[src/rtl/button_debouncer_pkg.sv]
// button_debouncer_pkg: shared state type and 50 MHz default timing constants for the button debouncer.
package button_debouncer_pkg;

   typedef enum logic [1:0] {IDLE, PRESS_WAIT, PRESSED, RELEASE_WAIT} state_e;

   localparam int DEBOUNCE_CYCLES_50MHZ   = 500000;
   localparam int LONG_PRESS_CYCLES_50MHZ = 50000000;

   function automatic int max_int(input int a, input int b);
      return (a > b) ? a : b;
   endfunction

endpackage

[src/rtl/bit_synchronizer.sv]
// bit_synchronizer: multi-flop synchronizer for a single asynchronous input bit.
module bit_synchronizer #(
   parameter int   Stages     = 2,
   parameter logic ResetValue = 1'b0
) (
   input  logic clk_i,
   input  logic rst_ni,
   input  logic d_i,
   output logic q_o
);

   logic [Stages-1:0] q;

   always_ff @(posedge clk_i or negedge rst_ni)
      if (!rst_ni) q <= {Stages{ResetValue}};
      else         q <= {q[Stages-2:0], d_i};

   assign q_o = q[Stages-1];

endmodule

[src/rtl/button_debouncer.sv]
// button_debouncer: synchronizes and debounces an active-low pad into a level plus press/release strobes.
// Define BUTTON_DEBOUNCER_LONG_PRESS_EN to add the long_press_o hold strobe.
module button_debouncer
   import button_debouncer_pkg::*;
#(
   parameter int DebounceCycles  = DEBOUNCE_CYCLES_50MHZ,
   parameter int SyncStages      = 2,
   parameter int LongPressCycles = LONG_PRESS_CYCLES_50MHZ
) (
   input  logic clk_i,
   input  logic rst_ni,
   input  logic btn_ni,
   output logic btn_o,
   output logic press_o,
   output logic release_o,
   output logic long_press_o
);

   localparam int            CW      = $clog2(max_int(DebounceCycles, LongPressCycles) + 1);
   localparam logic [CW-1:0] ONE     = CW'(1);
   localparam logic [CW-1:0] DB_LAST = CW'(DebounceCycles - 1);

   logic          btn_sync, s;
   state_e        state_q, state_d;
   logic [CW-1:0] cnt_q, cnt_d;
   logic          btn_q, btn_d, press_q, press_d, rel_q, rel_d;

   // Pad idles high, so the synchronizer resets to "released".
   bit_synchronizer #(.Stages(SyncStages), .ResetValue(1'b1)) u_sync (
      .clk_i (clk_i),
      .rst_ni(rst_ni),
      .d_i   (btn_ni),
      .q_o   (btn_sync)
   );

   assign s = ~btn_sync;

   always_ff @(posedge clk_i or negedge rst_ni)
      if (!rst_ni) begin
         state_q <= IDLE;
         cnt_q   <= '0;
         btn_q   <= 1'b0;
         press_q <= 1'b0;
         rel_q   <= 1'b0;
      end else begin
         state_q <= state_d;
         cnt_q   <= cnt_d;
         btn_q   <= btn_d;
         press_q <= press_d;
         rel_q   <= rel_d;
      end

   always_comb begin
      state_d = state_q;
      cnt_d   = cnt_q;
      btn_d   = btn_q;
      press_d = 1'b0;
      rel_d   = 1'b0;
      unique case (state_q)
         IDLE:
            if (s) begin
               state_d = PRESS_WAIT;
               cnt_d   = '0;
            end
         PRESS_WAIT:
            if (!s) state_d = IDLE;
            else if (cnt_q == DB_LAST) begin
               state_d = PRESSED;
               btn_d   = 1'b1;
               press_d = 1'b1;
            end else cnt_d = cnt_q + ONE;
         PRESSED:
            if (!s) begin
               state_d = RELEASE_WAIT;
               cnt_d   = '0;
            end
         RELEASE_WAIT:
            if (s) state_d = PRESSED;
            else if (cnt_q == DB_LAST) begin
               state_d = IDLE;
               btn_d   = 1'b0;
               rel_d   = 1'b1;
            end else cnt_d = cnt_q + ONE;
      endcase
   end

   assign btn_o     = btn_q;
   assign press_o   = press_q;
   assign release_o = rel_q;

`ifdef BUTTON_DEBOUNCER_LONG_PRESS_EN
   localparam logic [CW-1:0] LP_LAST = CW'(LongPressCycles - 1);
   localparam logic [CW-1:0] LP_SAT  = CW'(LongPressCycles);

   logic [CW-1:0] hold_q, hold_d;
   logic          long_q, long_d;

   always_ff @(posedge clk_i or negedge rst_ni)
      if (!rst_ni) begin
         hold_q <= '0;
         long_q <= 1'b0;
      end else begin
         hold_q <= hold_d;
         long_q <= long_d;
      end

   // Held while a release glitch is pending; saturating past the strobe keeps it one-shot.
   always_comb begin
      hold_d = hold_q;
      long_d = 1'b0;
      if (state_q == PRESSED) begin
         hold_d = (hold_q == LP_SAT) ? hold_q : hold_q + ONE;
         long_d = (hold_q == LP_LAST);
      end else if (state_q == IDLE || state_q == PRESS_WAIT) hold_d = '0;
   end

   assign long_press_o = long_q;
`else
   assign long_press_o = 1'b0;
`endif

endmodule

[config.mk]
export PLATFORM = ihp-sg13g2
export DESIGN_NAME = button_debouncer
export DESIGN_NICKNAME = d
export VERILOG_FILES = /design/src/rtl/button_debouncer_pkg.sv /design/src/rtl/bit_synchronizer.sv /design/src/rtl/button_debouncer.sv
export SDC_FILE = /design/constraint.sdc
export NUM_CORES = 1
export LEC_CHECK = 0
export ABC_AREA = 1
export BUFFER_PORTS_ARGS = -buffer_cell sg13g2_buf_2
export CAP_MARGIN = 15
export CORE_MARGIN = 30
export CORE_UTILIZATION = 40
export CTS_BUF_LIST = sg13g2_buf_8
export CTS_CLUSTER_DIAMETER = 100
export DETAILED_ROUTE_END_ITERATION = 8
export SLEW_MARGIN = 20
export SYNTH_ARGS = -nofsm -noshare
export SYNTH_HDL_FRONTEND = slang
export SYNTH_SLANG_ARGS = --single-unit
[constraint.sdc]
create_clock -name clk_i -period 3.75 [get_ports clk_i]
set_clock_uncertainty 0.2 [all_clocks]
set_input_delay 0 -clock clk_i [delete_from_list [all_inputs] [get_ports clk_i]]
set_output_delay 0 -clock clk_i [all_outputs]
set_load 0.1 [all_outputs]
# Yosys cells after proc, flatten, opt, wreduce, memory -nomap -nowiden
# Cells that the tools add are included.
[totals] mem_bits_ro=0 reg_bits=33 mem_bits_rw=0 latchBits=0 wordCells=47 mem_count=0 out_inout_bits=4 inputBits=3
[op_classes] shifts=0 bitwise=0 n_reduce_logical=5 mux=23 div=0 n_mul=0 n_addsub=1 eq_ne=12 n_lt_le_gt_ge=0
[op_table] cell="$mux 26" n=5
[op_table] cell="$pmux 26 s4" n=1
[op_table] cell="$add 26x1->26 const B" n=1
[op_table] cell="$eq 26x19->1 const B" n=1
[op_table] cell="$mux 2" n=6
[op_table] cell="$mux 1" n=9
[op_table] cell="$ne 2x2->1 const B" n=4
[op_table] cell="$pmux 2 s4" n=1
[op_table] cell="$reduce_and 4->1" n=2
[op_table] cell="$reduce_and 5->1" n=1
[op_table] cell="$eq 2x2->1 const B" n=2
[op_table] cell="$ne 2x1->1 const B" n=2
[op_table] cell="$ne 3x2->1 const B" n=1
[op_table] cell="$ne 3x3->1 const B" n=1
[op_table] cell="$eq 2x1->1 const B" n=1
[op_table] cell="$logic_not 2->1" n=1
[op_table] cell="$pmux 1 s2" n=1
[op_table] cell="$reduce_bool 2->1" n=1

# Longest topological paths before layout
# Gate-level depths: netlist of the first run.
[depth] depth_word=4 depth_mapped=13 mapped_depth_nobuf=13

# Cells and area by module
# From an unflattened synthesis of the first run, not the netlist that was laid out.
[unflattened] hier_cells=191 area_unflattened_um2=2923.0
[modules_own_cells] mod="button_debouncer" seq_area_each_um2=1518.7 instances=1 area_per_inst_um2=2810.5 cells_each=187
[modules_own_cells] mod="bit_synchronizer" seq_area_each_um2=98.0 instances=1 area_per_inst_um2=112.5 cells_each=4

# Least setup slack after synthesis of the first run
# No wires, ideal clock.
[synth_timing] kind="reg-to-reg" start="register cnt_q[11]" end="register cnt_q[25]" path_stages_with_launch=12 path_buffers=0 arrival_ns=1.191 setup_time_ns=0.120 setup_slack_ns=2.239 period_less_slack_ns=1.511 required_ns=3.430 path_cell_list="dfrbpq_1 > nand2_1 > nor2_2 > nand2_1 > nor2b_2 > nand4_1 > nor3_2 > nand4_1 > nor3_2 > nand2_2 > nand2b_2 > nor2b_2"
[synth_via] elab_chain_cells=4 word_cells_on_any_way=6 classes_between="add/sub: 1; eq/ne: 1; mux: 4"
[synth_lines] item="from (decl)" line_no="button_debouncer.sv:25" source="logic [CW-1:0] cnt_q, cnt_d;"
[synth_lines] item="from (signal assigned)" line_no="button_debouncer.sv:47" source="cnt_q <= cnt_d;"
[synth_lines] item="$add 26x1->26 or $eq 26x19->1 (tied branches)"
[synth_lines] item="$mux 26 *" line_no="button_debouncer.sv:67, button_debouncer.sv:79"
[synth_lines] item="$mux 26 (on tied branches)" line_no="button_debouncer.sv:78, button_debouncer.sv:66"
[synth_lines] item="$pmux 26 s4 *" line_no="button_debouncer.sv:59" source="unique case (state_q)"
# Every way passes the cells marked *; elsewhere a longest branch is shown, timed or not. The select of a mux whose other input is x is not followed.
# A chain may end at the register's enable or synchronous reset.

# Final worst setup path of the first run
[layout_timing] start="register cnt_q[3]" end="register cnt_q[4]"
# Same word-level chain as after synthesis.

==> results summary, run 1 <==
Setup violations remaining at the end of the flow were counted as 0. The nature of the critical path startpoint is a flip-flop. The area of the placeable core is 7070 um2.

The worst hold path belongs to the class flip-flop to flip-flop. The count of TritonRoute iterations in the first routing pass came out at 4. The first-pass GRT wire length came out at 7.04 mm. Clock tree synthesis selected as its root buffer the cell buf_8. The remaining routing DRC violations came out at 0. STA classifies the critical path endpoint as a flip-flop.

The deepest level of the CTS H-tree came out at 3. The routability congestion estimate came out at 0.463. The clock tree from TritonCTS is done.

The count of cells along the worst register-to-register path came out at 12. In the final design database the tool counted 220 nets. The clock drives 33 sinks.

The required time of the worst setup path is 3590 ps. Wires add up to 4.13 mm. The overall routing resource usage came out at 2.93%.

The sequential-to-total area share from yosys stat is 55.5%. The total of max-cap violations came out at 0. The layout has 435 filler cells. The number of distinct standard cells referenced by the synthesized netlist is 24. In this design, the stage delay of the slowest critical-path cell is 190 ps. The synthesized area is 2910 um2. The number of rows created at floorplan came out at 22.

The number of buffers created by CTS is 9. The die height came out at 145 um. The run finished with clean final reports.

Setup repair after global routing left no endpoint under its margin. The average wire per standard cell came out at 18.6 um. The via count of the first global-routing pass came out at 1278. Along the worst path, the maximum fanout reaches 8.

The quantity of I/O buffers inserted on ports is 5. The number of hold violations in the final report was 0. Among all stages on the critical path, the largest delay is contributed by dfrbpq_1.

The violation count after the first detailed-routing iteration came out at 54. The clock period minus worst slack came out at 1750 ps. The critical path is of the flip-flop to flip-flop type. The data arrival time of the worst path is 1590 ps. The repair_antennas step left the layout with diodes totalling 0. The power density over the cells is 243 nW/um2. The number of cells on the critical path came out at 12. The number of antenna violations at the first check in global routing is 0.

In the final timing run, aggregate negative setup slack is 0 ps. The initial core utilization came out at 41.2%. The post-detailed-route count of antenna-violating nets is 0.

After clock tree synthesis, the setup repair step added 0 buffers. The detailed-route vias per instance came out at 5.62. Tracing the worst setup path back leads to its startpoint at cnt_q[3].

In the layout the commonest cells are inv_1 (36), nor2_1 (36), dfrbpq_1 (33). Clock latency on the worst-skew pair, taken at its later pin, is 170 ps. The die extent in x is 145 um. The cell family contributing the most delay on the critical path is simple AND/OR/NAND/NOR gates. The relative area change from synthesis to final layout is 13.3%.

The floorplan step defined a die boundary enclosing 21100 um2. The combined buffer and inverter count along the critical path came out at 2. The max-slew violation count came out at 0. Walking the worst path, the cells encountered are nand3_1 > nor2_2 > nand4_1 > nor2_2 > nor2_2 > inv_2 > buf_1 > nor2_1 > and2_1 > and2_1 > nor2_1 > nor3_1. The peak supply drop came out at 1870 uV.

The end point of the critical path is cnt_q[4]. The power consumption is 804 uW. The synthesis warning total is 1.

The slew at the pin closest to its max-slew limit is 293 ps. Static timing analysis puts the maximum clock frequency at 572 MHz. The average cell area after synthesis came out at 15.2 um2. The worst register-to-register path begins at cnt_q[3].

The leakage component of the power is 247 nW. The longest clock path from root to sink contains 2 buffers. Clock-pin slew was measured on the worst setup and hold paths at 30 ps.

The leftover overflow at the end of global routing is 0. The routed layout has 1247 vias. The tap cell instance count came out at 0.

The flop-to-flop setup slack is 2000 ps. The number of primary I/O pins came out at 7. The endpoint of the most critical register-to-register path is cnt_q[4]. The relative slew slack came out at 88.3%. The synthesized instance count came out at 192. The post-synth net total came out at 195. The count of state elements after synthesis is 33. The share of cells above drive strength 1 came out at 12.2%.

The number of max-fanout violations in the final report came out at 0. The total half-perimeter wirelength after legalization and detailed placement came out at 3.13 mm. The largest net degree at the start of global routing is 9. The worst path uses 46.6% of the clock period. The cell that appears most often on the critical path is nor2_2.
cell type report:
type	count	area, um2	share of cell area [%]
tie cells	1	7.26	0.220
clock inverters	7	38.1	1.15
multi-input cells	126	1110	33.6
flip-flops and latches	33	1620	49.0
repair buffers	16	152	4.62
clock buffers	9	212	6.43
inverters	30	165	5.00
routing by layer:
metal	GRT usage (%)	up-vias	wire (um)	part of all wire (%)
Metal5	0	-	0	0
Metal4	0	0	86	2.1
Metal3	4.49	11	1710	41
Metal2	7.58	541	2340	56
Metal1	-	695	-	-
worst min path at each step:
stage               cells after the start     endpoint  startpoint
global placement                        2  u_sync.q[0]      btn_ni
floorplan                               1  u_sync.q[0]      btn_ni
finish                                  2        btn_o       btn_o
global route                            3  u_sync.q[0]      btn_ni
detailed placement                      2  u_sync.q[0]      btn_ni
CTS                                     3  u_sync.q[0]      btn_ni
registers in the layout (all words and copies together), names as in the netlist:
name / count
cnt_q: 26
state_q: 2
u_sync.q: 2
btn_o: 1
press_o: 1
release_o: 1
where the power goes:
| part | switching (mW) | internal (mW) | total [mW] |
|---|---|---|---|
| clock | 0.101 | 0.181 | 0.283 |
| combinational | 0.0180 | 0.00880 | 0.0268 |
| sequential | 0.00409 | 0.491 | 0.495 |
| total | 0.123 | 0.681 | 0.804 |
synth_stat cells:
cell	number	share of area, %
tielo	1	0.25
nand2_1	19	4.7
o21ai_1	11	3.4
nand4_1	4	1.5
nor2_2	5	1.9
nor3_2	2	1.1
nand2b_2	1	0.50
nand2b_1	1	0.31
nand3_1	4	1.2
a21oi_1	10	3.1
inv_2	1	0.25
inv_1	29	5.4
nand3b_1	1	0.44
nand2_2	2	0.75
and2_1	4	1.2
nor2b_1	6	1.9
nor4_1	5	1.9
dfrbpq_1	33	55
nor3_1	11	3.4
a21o_1	1	0.44
nor2b_2	2	0.87
buf_1	2	0.50
nor2_1	36	9.0
and3_1	1	0.44
cells by family after synthesis:
logic type	synth area share, %
AOI/OAI and AO/OA	6.97
buffers and inverters	6.16
DFF	55.5
other	0.249
and+or+nand+nor	31.1
worst register-to-register path: cells and delay by family, from the launching register on:
family                 cells  stage delay [ps]
buffers and inverters      2              220
DFF                        1              190
and+or+nand+nor           10             1010
stage by stage:
step	utilization [%]	hold WS, ps	cell area (um2)	setup slack [ps]	std cells
after floorplan	-	-149	2910	2240	192
after global placement	42.5	-91.5	3000	1990	203
after detailed placement	42.5	-89.3	3000	2000	203
after CTS	46.7	88.5	3300	1990	222
after global routing	46.7	86.7	3300	1850	222
final	46.7	87.1	3300	2000	222
what timing repair did:
action / CTS / global route
hold endpoints to repair: 5 / 0
hold buffers: 3 / 0
gates resized for setup: 0 / 0
No activity file was read; power rests on OpenSTA's default activity.
==> run 2: changes to the inputs <==
--- a/config.mk
+++ b/config.mk
@@ -5,7 +5,7 @@
 export SDC_FILE = /design/constraint.sdc
 export NUM_CORES = 1
 export LEC_CHECK = 0
-export ABC_AREA = 1
+export ABC_AREA = 0
 export BUFFER_PORTS_ARGS = -buffer_cell sg13g2_buf_2
 export CAP_MARGIN = 15
 export CORE_MARGIN = 30
==> constraint.sdc (replaced) <==
create_clock -name clk_i -period 1.4 [get_ports clk_i]
set_clock_uncertainty 0.2 [all_clocks]
set_input_delay 0 -clock clk_i [delete_from_list [all_inputs] [get_ports clk_i]]
set_output_delay 0 -clock clk_i [all_outputs]
set_load 0.1 [all_outputs]
==> run 2 against run 1 <==
Net effect: the flow now finishes with violations (setup timing); sequential power rose to 2.7 times the previous value; clock-buffer cell count unchanged; power rose to 2.8 times the previous value; design area rose by 29%; critical endpoint is now cnt_q[25]; highest routed layer unchanged.
==> results summary, run 2 <==
The path class of the tightest hold or removal check is input pin to flip-flop. The number of hold violations in the final report was 0. The critical path goes through nand4_1 > buf_4 > buf_1 > nor4_2 > buf_2 > nand4_1 > xor2_1 > nor2_1. The insertion delay of the later-clocked pin in the worst-skew pair came out at 170 ps. The top fanout value on the critical path came out at 6. The completed layout was analyzed and its total power is 2.23 mW. Data arrives at the worst endpoint at 1280 ps. In this run, placement finished with an instance count of 255.

dfrbpq_1 takes more of the synthesized area than any other cell. In this run, synthesis produced a sequential element count of 33. In this run the vertical extent of the chip is 151 um. The largest individual stage delay along the critical path comes from the cell dfrbpq_2. The tap cell instance count came out at 0. After detailed routing, the average wire length per cell comes to 21.4 um. The max-slew violation count was 0. The number of antenna violations at the first check in global routing is 0.

The via count of the first global-routing pass is 1665. Across the run, the number of max-cap violations was 0. The first-pass GRT wire length came out at 9.68 mm. The clock period minus worst slack came out at 1430 ps. The detailed-route vias per instance is 5.99. In the final layout, the registers with the most flip-flops are cnt_q x26, state_q x2, u_sync.q x2. Once placement finished, the instance area stood at 3740 um2. The number of sinks handled by clock tree synthesis came out at 33. The sequential-to-total area share from yosys stat is 48.9%. The number of endpoints failing setup at the final stage came out at 4. The overall routing resource usage is 3.85%. The area of the placeable core is 7850 um2. The number of rows created at floorplan is 23. The commonest register cell after synthesis is dfrbpq_1. The finished layout holds 286 standard cells, fillers aside. The number of different library cells used by synthesis comes to 32. The clock root buffer is buf_8. By area the synthesized netlist is led by dfrbpq_1 (49%), nand4_1 (4.6%), nand3_1 (4.4%).

The count of TritonRoute iterations in the first routing pass is 4. In this run the static leakage power is 246 nW. The final critical path takes up 102% of the cycle.

The quantity of I/O buffers inserted on ports came out at 5. The synthesized instance count is 203. The routed wire length came out at 6.11 mm.

The aggregate negative setup slack came out at -68.6 ps. With fillers left out, the area of the finished cells amounts to 4260 um2. The final reports fail on setup timing. The deepest level of the CTS H-tree came out at 3. The final route contains 1714 vias. The total half-perimeter wirelength after legalization and detailed placement is 4.35 mm. The power density over the cells is 524 nW/um2. Pin placement for this block handled 7 I/O pins. The largest net degree at the start of global routing is 9. The commonest cells after synthesis are dfrbpq_1 (33), nor2_1 (20), nand2_1 (16), nand3_1 (16), nand4_1 (14). The number of flip-flops under the largest register name came out at 26. The worst stage delay on the critical path came out at 190 ps. The relative area change from synthesis to final layout came out at 29.0%.

The antenna cell count is 0. Counting flops per register, the top entry is cnt_q. Among the stages of the critical path, the cell type that occurs most often is nand4_1. The share of total power in combinational logic is 6.2%.

STA classifies the critical path startpoint as a flip-flop. The library cells used most frequently in the layout, excluding fill and tap cells, are buf_1 (43), dfrbpq_1 (28), buf_2 (23). The net switching share of the total power is 16.7%. Cell internal power was estimated by the tool at 1.86 mW.

The die extent in x is 151 um. The top cell type by area accounts for 48.9% of the synthesized area. The routability congestion estimate is 0.467.

The number of buffers created by CTS came out at 9. In the final layout, flip-flops and latches occupy 1630 um2. The most frequently used cell type in the post-synthesis netlist is dfrbpq_1. In the post-route analysis, the smallest setup slack over all paths is -26.3 ps. The initial core utilization is 42.1%. The timing-limited maximum frequency is 701 MHz. The flow ran to the end, but the final reports show violations. The share of cells above drive strength 1 is 20.3%. At the end of the flow the core is filled with cells to 54.3%. The die covers 22800 um2. At the pin with the least slew margin, the transition time is 271 ps. The number of max-fanout violations in the final report came out at 0.

The post-synth net total came out at 206. The area of the multi-input gates is 1610 um2. After filler insertion, the fill cell instance count of the layout stands at 445. In this run, the number of DRC markers left after iteration 0 of detailed routing was 131. For this run, the number of Yosys warnings is 1. The peak supply drop is 5600 uV. For this run, the post-layout net count is 284. The clock network is responsible for 34.2% of the overall power.

The clock-pin slew on the worst setup and hold paths is 30 ps. The total overflow left after global routing is 0. STA classifies the critical path endpoint as a flip-flop. Across all register-to-register paths, the minimum setup slack is -30 ps. TritonCTS built the clock tree.

The relative slew slack is 89.2%. The worst setup path is of the flip-flop to flip-flop kind. The average cell area after synthesis came out at 16.3 um2. The remaining routing DRC violations came out at 0. Leaving out fill and tap cells, the most frequent cell in the layout is buf_1. The maximum root-to-sink buffer count is 2. Setup repair after global routing could not meet its margin everywhere. The required time of the worst setup path is 1250 ps. The switching power total came out at 373 uW. The sequential group share of total power came out at 59.6%. The post-detailed-route count of antenna-violating nets came out at 0. The mapped netlist covers 3310 um2.
-- run 2: cell count changes after synthesis, moves of 5 or more --
cell / delta
nand4_1: +10
mux2_1: +5
nand3_1: +12
nor2_2: -5
xor2_1: +7
nor2_1: -16
nor3_1: -6
buf_1: +5
inv_1: -17
-- run 2: repair_timing --
action | CTS | global route
resized for setup | 5 | 22
setup buffers | 4 | 8
hold buffers | 3 | 0
endpoints found under the setup margin | 9 | 24
cloned | 0 | 0
hold endpoints to repair | 6 | 0
pin swaps | 3 | 17
-- run 2: logic make-up (layout without fill, tap and decap cells) --
logic type | Yosys count | in the layout | synth area share, %
buffers and inverters | 21 | 104 | 4.45
muxes | 6 | 6 | 3.35
and+or+nand+nor | 105 | 105 | 30.5
xor gates and xnor gates | 9 | 9 | 3.95
DFF | 33 | 33 | 48.9
other | 1 | 1 | 0.220
AOI/OAI and AO/OA | 28 | 28 | 8.61
-- run 2: worst max-delay path, delay by kind of cell (launching register included) --
family / cells / cell delay [ps]
xor+xnor: 1 / 130
buf+inv: 3 / 330
flops: 1 / 190
simple gates: 4 / 460
-- run 2: area by class of cell --
class                      instances  area share (%)
sequential                        33            38.1
tie                                1           0.170
clock inverter                     7           0.894
inverter                          13            1.79
multi-input combinational        148            37.8
clock buffer                       9            4.98
timing repair buffer              75            16.3
-- run 2: metrics by stage --
stage	setup slack [ps]	hold slack (ps)
global route	-98.2	86.2
detailed placement	-41.4	-90.9
finish	-26.3	96.1
floorplan	-49.9	-149
CTS	-4.02	85.4
global placement	-38.1	-90.6
-- run 2: worst paths after layout --
| path | startpoint | to | depth (start not counted) |
|---|---|---|---|
| setup / recovery | cnt_q[0] | cnt_q[25] | 8 |
| hold / removal | btn_ni | u_sync.q[0] | 3 |
| setup reg to reg | cnt_q[0] | cnt_q[25] | 8 |
| hold reg to reg | btn_o | btn_o | 2 |
| max in group asynchronous | rst_ni | cnt_q[8] | 3 |
| min in group asynchronous | rst_ni | cnt_q[16] | 2 |
-- run 2: power by group through the flow --
| stage | clock [mW] | combinational [mW] | sequential [mW] |
|---|---|---|---|
| 6_report | 0.763 | 0.140 | 1.33 |
| 5_1_grt | 0.819 | 0.154 | 1.33 |
| 4_1_cts | 0.776 | 0.138 | 1.33 |
| 3_5_place_dp | 0 | 0.133 | 1.34 |
| 3_3_place_gp | 0 | 0.134 | 1.34 |
| 2_1_floorplan | 0 | 0.0596 | 1.35 |
-- run 2: metal layers --
layer | vias up | wire (um) | global-route usage, %
Metal5 | - | 0 | 0
Metal2 | 769 | 3250 | 9.52
Metal4 | 0 | 146 | 0
Metal3 | 36 | 2710 | 6.23
Metal1 | 909 | - | -
==> run 3: changes to the inputs <==
--- a/config.mk
+++ b/config.mk
@@ -8,11 +8,13 @@
 export ABC_AREA = 0
 export BUFFER_PORTS_ARGS = -buffer_cell sg13g2_buf_2
 export CAP_MARGIN = 15
+export CELL_PAD_IN_SITES_DETAIL_PLACEMENT = 2
+export CELL_PAD_IN_SITES_GLOBAL_PLACEMENT = 2
 export CORE_MARGIN = 30
-export CORE_UTILIZATION = 40
-export CTS_BUF_LIST = sg13g2_buf_8
+export CORE_UTILIZATION = 37
 export CTS_CLUSTER_DIAMETER = 100
 export DETAILED_ROUTE_END_ITERATION = 8
+export PLACE_DENSITY_LB_ADDON = 0.1
 export SLEW_MARGIN = 20
 export SYNTH_ARGS = -nofsm -noshare
 export SYNTH_HDL_FRONTEND = slang
==> run 3 against run 2 <==
Net effect: the flow still finishes with violations (setup timing); via count rose by 6.0%; core utilization fell by 4.3 points; clock power fell by 33%; sequential share of layout area rose by 0.053 points; sequential power barely moved; maximum frequency fell by 0.27%; flip-flop and latch count did not move; hold slack got worse by 94 ps; combinational power rose by 7%; setup slack got worse by 3.9 ps; first-iteration DRC count fell by 33%; critical path type unchanged; critical endpoint is now cnt_q[15].
==> results summary, run 3 (synthesized netlist as in run 2, its figures left out) <==
The flow ran to the end, but the final reports show violations. The checks that failed: setup timing. The final-stage net count came out at 291. The register with the most flip-flops in the layout has 26 of them.

The analysis attributes to cell leakage a power of 283 nW. The initial core utilization is 38.7%. The number of buffers created by CTS came out at 9.

The number of fillers in the final layout came out at 553. By startpoint and endpoint, the worst setup path is classified as flip-flop to flip-flop. The worst path uses 102% of the clock period.

The aggregate negative setup slack is -110 ps. STA classifies the critical path startpoint as a flip-flop. The clock-pin slew on the worst setup and hold paths came out at 40 ps. The required time of the worst setup path is 1320 ps. The leftover overflow at the end of global routing is 0.

The overall routing resource usage came out at 4.78%. The timing-limited maximum frequency is 699 MHz. The die extent in x is 155 um. The largest net degree at the start of global routing came out at 9. The max-slew violation count was 0.

The first-pass GRT wire length is 12.8 mm. Before antenna repair, the detailed router went through 4 iterations. The maximum root-to-sink buffer count is 2. Summing all flip-flop and latch instances after layout gives 1630 um2. The top register by number of flip-flops is cnt_q. The top fanout value on the critical path came out at 6.

Across all layers, the routed design uses 1817 vias. In this run the remaining antenna-violating nets after routing total 0. Input and output buffers added on the ports amount to 5.

Setup repair after global routing could not meet its margin everywhere. Using the TritonRoute via totals, the vias-per-cell ratio works out to 6.20. Counting I/O delays and the setup requirement, the final critical path takes 1430 ps. The remaining routing DRC violations is 0.

In the layout the commonest cells are buf_1 (48), dfrbpq_1 (26), buf_2 (23). The routed wire length came out at 8.17 mm. The nature of the critical path endpoint is a flip-flop. The number of hold violations in the final report is 0. The number of endpoints failing setup at the final stage is 8. The average wire per standard cell came out at 27.9 um. In the final layout, the registers with the most flip-flops are cnt_q x26, state_q x2, u_sync.q x2. Walking the worst path, the cells encountered are nand4_1 > buf_2 > nor4_2 > buf_2 > buf_2 > mux2_2 > a22oi_1 > inv_1.

The number of sinks handled by clock tree synthesis came out at 33. Max-cap violations in this run came to 0. The area of the multi-input gates came out at 1620 um2. The design draws 1.99 mW.

Of the cells placed in the final design, the portion with a size suffix greater than 1 is 22.5%. Leaving out fill and tap cells, the most frequent cell in the layout is buf_1. The number of max-fanout violations in the final report came out at 0. The total half-perimeter wirelength after legalization and detailed placement came out at 5.95 mm. The power density over the cells is 466 nW/um2.

The peak supply drop came out at 4630 uV. In this run the worst hold path is classified as flip-flop to flip-flop. The placed cell count is 258.

The relative slew slack is 90.3%. The clock tree from TritonCTS is done. Once routing completed, OpenROAD measured the worst setup slack at -30.2 ps.

The region available for standard cell placement spans 8530 um2. The violation count after the first detailed-routing iteration came out at 88. The worst stage delay on the critical path is 190 ps.

Pin placement for this block handled 7 I/O pins. The antenna cell count is 0. The clock reaches the later pin of the worst-skew pair after 230 ps. The die height is 155 um. From synthesis to final layout, the design area changed by 29.1%. The tap cell instance count came out at 0.

Routability-driven placement finished with a final weighted congestion of 0.474. The via count of the first global-routing pass was 1970. The area of the die came out at 23900 um2. The number of standard cells in the layout, taps in and fillers out is 293. The clock tree synthesis step divided the H-tree into 3 levels. The number of rows created at floorplan is 24. The slew at the pin closest to its max-slew limit came out at 243 ps. STA puts the critical path data arrival time at 1350 ps. The number of antenna violations at the first check in global routing is 0.

Among all stages on the critical path, the largest delay is contributed by dfrbpq_1. The most frequent cell on the critical path is buf_2. The root buffer cell chosen for the clock tree is buf_4.
-- run 3: cell count changes in the layout (fill, tap and decap cells not counted), sizes merged --
cell and delta:
dlygate4sd3 -1, buf +8
-- run 3: power breakdown --
group          internal (mW)  total (mW)  switching [mW]
registers               1.32        1.33          0.0122
clock network          0.250       0.508           0.258
logic                 0.0546       0.150          0.0954
total                   1.62        1.99           0.365
-- run 3: path summary, 6_finish.rpt --
kind                            slack [ps]  depth (start not counted)        start           to
worst max-delay path                   -30                          8     cnt_q[8]    cnt_q[15]
worst min-delay path                     2                          0  u_sync.q[0]  u_sync.q[1]
worst max register to register         -30                          8     cnt_q[8]    cnt_q[15]
worst min register to register           2                          0  u_sync.q[0]  u_sync.q[1]
max in group asynchronous              510                          3       rst_ni    cnt_q[12]
min in group asynchronous              180                          2       rst_ni  u_sync.q[0]
-- run 3: per-layer routing --
metal   up-vias  GRT usage [%]  wire (um)
Metal1      929              -          -
Metal4        0              0        109
Metal5        -              0          0
Metal2      868           12.7       4750
Metal3       20           7.08       3310
-- run 3: critical path: cells and delay by family, from the launching register on --
kind	cells	cell delay [ps]
compound gates	1	100
buf+inv	4	390
mux	1	180
flops	1	190
simple gates	2	250
-- run 3: cell type report --
class	count	area share [%]
Tie cell	1	0.170
Timing Repair Buffer	82	17.9
Clock buffer	9	3.06
Inverter	13	1.79
Sequential cell	33	38.2
Multi-Input combinational cell	148	38.0
Clock inverter	7	0.893
-- run 3: what timing repair did --
action,4_1_cts,5_1_grt
hold buffers,2,0
gates resized for setup,28,10
pin swaps,18,13
setup endpoints to repair,22,27
setup buffers,15,4
hold endpoints to repair,7,0
-- run 3: stage by stage --
step | utilization, % | setup slack, ps | cell area, um2 | hold slack, ps
after floorplan | - | -49.9 | 3310 | -149
after global placement | 43.9 | -24.8 | 3750 | -89.5
after detailed placement | 43.9 | -73.2 | 3750 | -83.3
after CTS | 49.1 | -27.2 | 4190 | 3.95
after global routing | 50.0 | -125 | 4270 | 9.62
final | 50.0 | -30.2 | 4270 | 2.43
